==> src/rtl/pea_pkg.sv <==
// pea_pkg: shared PE-array control-word width, NOP encoding and sequencer state type.
package pea_pkg;
    localparam int N_CFG_BITS_PE = 16;
    localparam logic [N_CFG_BITS_PE-1:0] CTRL_NOP = '0;
    typedef enum logic [1:0] {IDLE, RUN, DRAIN} seq_state_t;
endpackage

==> src/rtl/dae_ctx_mem.sv <==
// dae_ctx_mem: N_PE x N_CTX control-word register file, one write port, one N_PE-wide read at a shared ctx.
module dae_ctx_mem
    import pea_pkg::*;
#(
    parameter int N_PE  = 16,
    parameter int N_CTX = 4
) (
    input  logic                                    clk_i,
    input  logic                                    rst_i,
    input  logic                                    we_i,
    input  logic [$clog2(N_PE)-1:0]                 pe_i,
    input  logic [$clog2(N_CTX)-1:0]                wctx_i,
    input  logic [N_CFG_BITS_PE-1:0]                word_i,
    input  logic [$clog2(N_CTX)-1:0]                rctx_i,
    output logic [N_PE-1:0][N_CFG_BITS_PE-1:0]      rd_o
);
    localparam int PW = $clog2(N_PE);
    logic [N_PE-1:0][N_CTX-1:0][N_CFG_BITS_PE-1:0] r_mem;
    always_ff @(posedge clk_i) begin
        if (rst_i) r_mem <= {(N_PE*N_CTX){CTRL_NOP}};
        else if (we_i) r_mem[pe_i][wctx_i] <= word_i;
    end
    // Forward a same-cycle write so a run started alongside it sees the new word.
    for (genvar p = 0; p < N_PE; p++) begin : g_rd
        assign rd_o[p] = (we_i && pe_i == PW'(p) && wctx_i == rctx_i) ? word_i : r_mem[p][rctx_i];
    end
endmodule

==> src/rtl/dae_pe_ctx_sequencer.sv <==
// dae_pe_ctx_sequencer: replays stored per-PE contexts for n_iter iterations, then drains with NOPs.
// Optional macro DAE_SEQ_PERF_EN adds busy-cycle and stall-cycle performance counters.
module dae_pe_ctx_sequencer
    import pea_pkg::*;
#(
    parameter int N_PE       = 16,
    parameter int N_CTX      = 4,
    parameter int PIPE_DEPTH = 2,
    parameter int ITER_W     = 16
) (
    input  logic                                clk_i,
    input  logic                                rst_i,
    input  logic                                cfg_we_i,
    input  logic [$clog2(N_PE)-1:0]             cfg_pe_i,
    input  logic [$clog2(N_CTX)-1:0]            cfg_ctx_i,
    input  logic [N_CFG_BITS_PE-1:0]            cfg_word_i,
    input  logic                                start_i,
    input  logic [$clog2(N_CTX):0]              n_ctx_i,
    input  logic [ITER_W-1:0]                   n_iter_i,
    input  logic                                stall_i,
    output logic [N_PE-1:0][N_CFG_BITS_PE-1:0]  ctrl_pe_o,
    output logic [$clog2(N_CTX)-1:0]            ctx_idx_o,
    output logic                                busy_o,
    output logic                                done_o,
    output logic                                cfg_err_o
`ifdef DAE_SEQ_PERF_EN
    ,
    output logic [31:0]                         perf_cycles_o,
    output logic [31:0]                         perf_stalls_o
`endif
);
    localparam int CW = $clog2(N_CTX);
    localparam int DW = $clog2(PIPE_DEPTH) + 1;
    seq_state_t r_state;
    logic [CW-1:0] r_ctx, r_nctx_m1, w_ctx_nxt, w_rd_ctx;
    logic [ITER_W-1:0] r_iter, r_niter_m1;
    logic [DW-1:0] r_drain;
    logic [N_PE-1:0][N_CFG_BITS_PE-1:0] r_ctrl, w_rd;
    logic r_busy, r_done, r_err;
    logic w_idle, w_start_ok, w_accept, w_wrap, w_last, w_we;

    assign w_idle     = r_state == IDLE;
    assign w_start_ok = n_ctx_i != '0 && n_ctx_i <= (CW+1)'(N_CTX) && n_iter_i != '0;
    assign w_accept   = w_idle && start_i && w_start_ok;
    assign w_wrap     = r_ctx == r_nctx_m1;
    assign w_last     = w_wrap && r_iter == r_niter_m1;
    assign w_ctx_nxt  = w_wrap ? '0 : r_ctx + CW'(1);
    assign w_rd_ctx   = r_state == RUN ? w_ctx_nxt : '0;
    assign w_we       = cfg_we_i && w_idle;

    dae_ctx_mem #(.N_PE(N_PE), .N_CTX(N_CTX)) u_mem (
        .clk_i  (clk_i),
        .rst_i  (rst_i),
        .we_i   (w_we),
        .pe_i   (cfg_pe_i),
        .wctx_i (cfg_ctx_i),
        .word_i (cfg_word_i),
        .rctx_i (w_rd_ctx),
        .rd_o   (w_rd)
    );

    always_ff @(posedge clk_i) begin
        if (rst_i) begin
            r_state    <= IDLE;
            r_ctx      <= '0;
            r_iter     <= '0;
            r_drain    <= '0;
            r_nctx_m1  <= '0;
            r_niter_m1 <= '0;
            r_ctrl     <= {N_PE{CTRL_NOP}};
            r_busy     <= 1'b0;
            r_done     <= 1'b0;
            r_err      <= 1'b0;
        end else begin
            r_done <= 1'b0;
            r_err  <= (cfg_we_i && !w_idle) || (w_idle && start_i && !w_start_ok);
            case (r_state)
                IDLE: if (w_accept) begin
                    r_state    <= RUN;
                    r_ctx      <= '0;
                    r_iter     <= '0;
                    r_nctx_m1  <= CW'(n_ctx_i - (CW+1)'(1));
                    r_niter_m1 <= n_iter_i - ITER_W'(1);
                    r_ctrl     <= w_rd;
                    r_busy     <= 1'b1;
                end
                RUN: if (!stall_i) begin
                    if (w_last) begin
                        r_state <= DRAIN;
                        r_ctx   <= '0;
                        r_drain <= '0;
                        r_ctrl  <= {N_PE{CTRL_NOP}};
                    end else begin
                        r_ctx  <= w_ctx_nxt;
                        r_ctrl <= w_rd;
                        if (w_wrap) r_iter <= r_iter + ITER_W'(1);
                    end
                end
                DRAIN: if (!stall_i) begin
                    if (r_drain == DW'(PIPE_DEPTH - 1)) begin
                        r_state <= IDLE;
                        r_busy  <= 1'b0;
                        r_done  <= 1'b1;
                    end else begin
                        r_drain <= r_drain + DW'(1);
                    end
                end
                default: r_state <= IDLE;
            endcase
        end
    end

    assign ctrl_pe_o = r_ctrl;
    assign ctx_idx_o = r_ctx;
    assign busy_o    = r_busy;
    assign done_o    = r_done;
    assign cfg_err_o = r_err;

`ifdef DAE_SEQ_PERF_EN
    logic [31:0] r_cyc, r_stl;
    always_ff @(posedge clk_i) begin
        if (rst_i || w_accept) begin
            r_cyc <= '0;
            r_stl <= '0;
        end else begin
            if (r_busy && ~&r_cyc) r_cyc <= r_cyc + 32'd1;
            if (r_busy && stall_i && ~&r_stl) r_stl <= r_stl + 32'd1;
        end
    end
    assign perf_cycles_o = r_cyc;
    assign perf_stalls_o = r_stl;
`endif
endmodule

==> config.mk <==
export PLATFORM = asap7
export DESIGN_NAME = dae_pe_ctx_sequencer
export DESIGN_NICKNAME = d
export VERILOG_FILES = /design/src/rtl/pea_pkg.sv /design/src/rtl/dae_ctx_mem.sv /design/src/rtl/dae_pe_ctx_sequencer.sv
export SDC_FILE = /design/constraint.sdc
export NUM_CORES = 2
export LEC_CHECK = 0
export BUFFER_PORTS_ARGS = -buffer_cell BUFx2_ASAP7_75t_R
export CAP_MARGIN = 20
export CORE_MARGIN = 1
export CORE_UTILIZATION = 40
export CORNER = TC
export DETAILED_ROUTE_END_ITERATION = 6
export GPL_ROUTABILITY_DRIVEN = 1
export GPL_TIMING_DRIVEN = 0
export PLACE_DENSITY = 0.62
export SETUP_SLACK_MARGIN = 10.0
export SLEW_MARGIN = 10
export SYNTH_ARGS = -nofsm -noshare
export SYNTH_HDL_FRONTEND = slang
export SYNTH_HIERARCHICAL = 1
export SYNTH_MINIMUM_KEEP_SIZE = 0
export SYNTH_SLANG_ARGS = --single-unit
==> constraint.sdc <==
# times in ps, capacitances in fF
create_clock -name clk_i -period 428 [get_ports clk_i]
set_input_delay 85.6 -clock clk_i [delete_from_list [all_inputs] [get_ports clk_i]]
set_output_delay 85.6 -clock clk_i [all_outputs]
set_load 5 [all_outputs]
After elaboration in Yosys (flattened, before gate mapping) --
Index checks and enable logic that the tools add are counted.
Word-level totals: bits in writable memories 0, bits in registers 1323, ROM bits 0, latch bits 0, memories 0, bits of input ports 46
Cells by class: multiply operators 0, $add $sub $neg 5, reductions and logical operators 59, div/mod/pow operators 0, mux-type cells 84, shift operators 0, $lt $le $gt $ge 6, eq/ne operators 29, bitwise logic cells 1
Operators by type and width (count):
- 1024-bit bitwise mux | 1
- 256-bit 2-to-1 mux | 3
- 16-bit 2-to-1 mux | 37
- 16-bit binary-select mux with 2-bit select | 16
- 256-bit case mux with 2 select lines | 1
- 64-bit demux with 4-bit select | 1
- 64-bit 2-to-1 mux | 1
- 1-bit logical AND | 42
- 16-bit demux with 2-bit select | 1
- 4-bit equality test (second input constant) | 8
- 16-bit case mux with 2 select lines | 1
- 2-bit 2-to-1 mux | 14
- 16-bit by 1-bit adder with 16-bit output (second input constant) | 1
- 16-bit equality test | 1
- 4-bit by 3-bit equality test with 1-bit output (second input constant) | 4
- 16-bit nonzero test | 1
- 16-bit by 1-bit subtractor with 16-bit output (second input constant) | 1
- 5-bit AND reduction | 3
- 2-bit inequality test (second input constant) | 7
- 4-bit by 2-bit equality test with 1-bit output (second input constant) | 2
- 2-bit case mux with 2 select lines | 2
- 2-bit by 3-bit < comparator with 1-bit output (second input constant) | 2
- 2-bit case mux with 3 select lines | 1
- 2-bit nonzero test | 3
- other kinds (23) | 30

Logic depth before layout (Yosys ltp) --
word-level depth 9, mapped depth 14, depth with buffers taken out 10

By module --
Netlist, hierarchy kept.
By module, submodules not included:
- dae_ctx_mem | area each 785.862 um^2, cells each 6277, instances 1, sequential area each 298.598 um^2
- dae_pe_ctx_sequencer | area each 189.321 um^2, cells each 1447, instances 1, sequential area each 87.188 um^2

Worst setup path before layout --
OpenSTA, ideal clock, no wires.
path kind register -> register, start register r_state[0], end register r_ctrl, in the netlist ctrl_pe_o[94], stages on the path, launching flop included 14, clock period less this slack 455.0 ps, slack -27.0 ps, arrival time 437.8 ps, path buffers 3, path through DFFHQNx1 INVx1 NAND2x1 NOR2x1 AND2x2 BUFx3 XNOR2x2 AND2x4 BUFx6f NAND2x1 BUFx4f OA21x2 AO32x1 AND2x2
RTL lines:
- start: declaration | RTL line dae_pe_ctx_sequencer.sv:34 | seq_state_t r_state;
- start signal: assignment | RTL line dae_pe_ctx_sequencer.sv:64 | r_state <= IDLE;
- start signal: assignment | RTL line dae_pe_ctx_sequencer.sv:79 | r_state <= RUN;
- start signal: assignment | RTL line dae_pe_ctx_sequencer.sv:89 | r_state <= DRAIN;
- end signal: assignment | RTL line dae_pe_ctx_sequencer.sv:70 | r_ctrl <= {N_PE{CTRL_NOP}};
- end signal: assignment | RTL line dae_pe_ctx_sequencer.sv:84 | r_ctrl <= w_rd;
- end signal: assignment | RTL line dae_pe_ctx_sequencer.sv:92 | r_ctrl <= {N_PE{CTRL_NOP}};
- end: declaration | RTL line dae_pe_ctx_sequencer.sv:38 | logic [N_PE-1:0][N_CFG_BITS_PE-1:0] r_ctrl, w_rd;

==> impl_metrics.toml <==
[timing]
fin_ws_ps = -31.7
hold_violations = 0
slew_headroom = 0.579
grt_setup_unrepaired = "true"
worst-slew-pin-transition_ps = 135
period_minus_slack_ps = 460
slew_viol_final = 0
fin_setup_tns_ps = -4733
final.setup_skew_ps = 12.3
period_share = 1.07
max_freq_ghz = 2.18
setup_violations = 244

[drt]
wl_m3_um = 16200
wl_m2_um = 12000
wirelength_um = 35300
ant_nets = 0
first_pass_iters = 5
drt_iter0_drc = 2448
vias = 79396
avgViaCountPerCell = 9.16
wl_m4_um = 5370
routedWlPerCell_um = 4.08
drc_errors = 0

[critical_path]
r2r-start = "ctx_idx_o[0]"
reg2reg_depth = 13
setup.worst_path.end_class = "flip-flop"
critPathMaxFanout = 8
critPathBufInv = 3
slowest_stage = "DFFHQNx2"
cp-start-kind = "flip-flop"
critPathTopFamily = "simple AND/OR/NAND/NOR gates"
path_depth = 13
critPathMaxStageDelay_ps = 65
critical_path.startpoint = "ctx_idx_o[0]"
crit_chain = "XNOR2x2 > AND2x4 > NOR2x2 > AND2x4 > BUFx12f > XNOR2x2 > BUFx6f > AND5x2 > BUFx6f > OR3x1 > OA21x2 > AO32x1 > AND2x2"
critPathArrivalTime_ps = 557
cp.required_ps = 525
path_class = "flip-flop to flip-flop"

[floorplanning]
die_area_um2 = 2640
start_util = 0.403
rows = 182
io_pins = 307
core_area_um2 = 2420
die_h_um = 51.4
die_w_um = 51.4

[yosys]
ys_dominant_reg_cell = "DFFHQNx1"
async_flop_share = 0
syn_nets = 7770
synth-simple-area-share = 0.176
synthAdderAreaFrac = 0
synth_area_um2 = 975
syn_avg_cell_area_um2 = 0.126
synth_cells = 7724
synth_xor_area_frac = 0.00510
yosysSeqAreaShare = 0.396
synth_warnings = 33
ys_ff_latch = 1323
synth_comb_area_leader = "compound AO/OA/AOI/OAI gates"
synth-compound-area-share = 0.314
ys_types = 42

[place]
dpl.hpwl_um = 25900
place_ws_ps = -125
routabilityCongestion = 0.682
io_buffers = 302
place_inst = 8482

[clocking]
clkTransAtPathRegs_ps = 19
cts_tree = "done"
cts.sink_count = 1323
htree_levels = 3
cts_buffers = 78
clockBufferDepth = 3
clock-root-buffer = "BUFx16f"
clock_latency_ps = 109

[power_and_ir_drop]
p_comb_frac = 0.145
p_clk_frac = 0.424
p_int_w = 0.00647
ir_drop_mv = 5.59
p_seq_frac = 0.431
p_sw_w = 0.00226
power.total_w = 0.00873
p_leak_nw = 1170
switching_share = 0.259
power_density_nw_per_um2 = 8150

[final_layout]
regArea_um2 = 386
stdcell_count = 8664
nNetsFinal = 8193
syn_to_final_growth_pct = 9.81
multi_input_area_um2 = 483
antenna_cells = 0
drive_above_1_share = 0.356
fillers = 11910

[run]
maxCapViolCount = 0

[global_route]
grt_overflow = 0
first_global_vias = 66232
grt_pass1_wl_um = 47400
grt_max_degree = 25
grt.total_usage = 0.153

[hold_path]
hold_depth = 3
holdCritStartpoint = "stall_i"
hold_class = "input pin to flip-flop"

[status]
violations = "negative setup slack"
status = "finished, violations left"
-- tightest hold or removal path, cell delays in order --
cell      delay (ps)
BUFx2             21
AOI21x1           11
AOI211x1          17
-- repair_timing --
item | CTS | global route
pin swaps | 40 | 24
gates resized for setup | 222 | 34
hold buffers | 3 | 0
endpoints found under the hold margin | 3 | 0
cloned | 7 | 1
setup endpoints to repair | 256 | 256
setup buffers | 26 | 4
-- logic make-up (layout without fill, tap and decap cells) --
logic type / Yosys count / after routing
compound gates: 2756 / 2756
flops: 1323 / 1323
xor+xnor: 31 / 31
simple gates: 1874 / 1874
buf+inv: 1740 / 2224
-- metrics by stage --
| stage | util | hold WS [ps] | area, um^2 |
|---|---|---|---|
| floorplan | - | 54.8 | 977 |
| global placement | 0.418 | 56.4 | 1010 |
| detailed placement | 0.418 | 58.7 | 1010 |
| CTS | 0.441 | 0.324 | 1070 |
| global route | 0.442 | 8.75 | 1070 |
| finish | 0.442 | 18.6 | 1070 |
-- Yosys cell counts, drive strengths merged, types with 4 or more instances --
cell	number	area [um^2]
NOR2	173	15.2
DFFHQN	1323	386
AND3	23	2.01
AND5	25	4.49
AOI211	4	0.700
OR5	4	0.467
XNOR2	27	4.33
OR2	15	1.31
BUF	859	68.8
AO211	33	7.70
OR4	53	5.44
AO32	271	31.6
AND2	301	28.8
INV	881	38.7
AOI21	7	0.816
OA211	847	98.8
OA21	297	30.3
AND4	27	2.92
NAND2	472	42.0
OR3	779	68.2
AO21	536	46.9
OAI21	755	88.1
XOR2	4	0.642
-- registers in the layout (all words and copies together) (netlist names) --
signal / flops
ctrl_pe_o: 256
u_mem/r_mem: 1024
r_drain: 2
ctx_idx_o: 2
r_iter: 16
r_state: 2
r_niter_m1: 16
busy_o: 1
cfg_err_o: 1
r_nctx_m1: 2
done_o: 1
-- worst paths after layout --
path	end	slack, ps
worst min register to register	r_drain[1]	59
worst max register to register	ctrl_pe_o[126]	-32
worst max-delay path	ctrl_pe_o[126]	-32
worst min-delay path	r_drain[1]	19
-- layout make-up --
cell class	count	share of cell area
multi-input combinational	4661	0.451
sequential	1323	0.360
buffer	859	0.0713
clock buffer	117	0.0395
inverter	881	0.0362
timing repair buffer	343	0.0250
tap	456	0.0124
clock inverter	24	0.00433
-- layer usage --
layer  vias up  track usage  share of wire
M1       27580            -              -
M6           4            0        0.00071
M5          32       0.0450          0.047
M4         874       0.0693           0.15
M3        6962        0.298           0.46
M7           -      0.00104        0.00079
M2       43944        0.339           0.34
-- power groups by stage --
| stage | registers (W) | logic [W] | clock network, W |
|---|---|---|---|
| 2_1_floorplan | 0.00389 | 0.000872 | 0 |
| 3_3_place_gp | 0.00389 | 0.00119 | 0 |
| 3_5_place_dp | 0.00389 | 0.00120 | 0 |
| 4_1_cts | 0.00377 | 0.00124 | 0.00370 |
| 5_1_grt | 0.00375 | 0.00129 | 0.00381 |
| 6_report | 0.00376 | 0.00127 | 0.00371 |
-- cells in the final DEF (no fill, tap or decap), types with 15 or more instances in the layout --
master,Yosys,layout
OR3x1,777,775
DFFHQNx1,1323,1321
NOR2x1,172,169
AND5x1,16,16
XNOR2x2,27,27
OR2x2,15,15
AO32x1,271,271
OAI21x1,755,755
BUFx24,0,81
OA21x2,297,297
NAND2x2,13,15
AND3x1,23,22
BUFx6f,55,113
BUFx3,106,149
AO21x1,536,536
BUFx2,687,890
AND2x2,258,251
BUFx4f,10,45
BUFx10,0,15
AO211x2,33,33
OR4x1,51,51
INVx1,875,873
AND4x1,16,16
OA211x2,847,847
BUFx12f,1,17
AND2x4,43,48
NAND2x1,459,457
(Power assumes the default switching activity.)
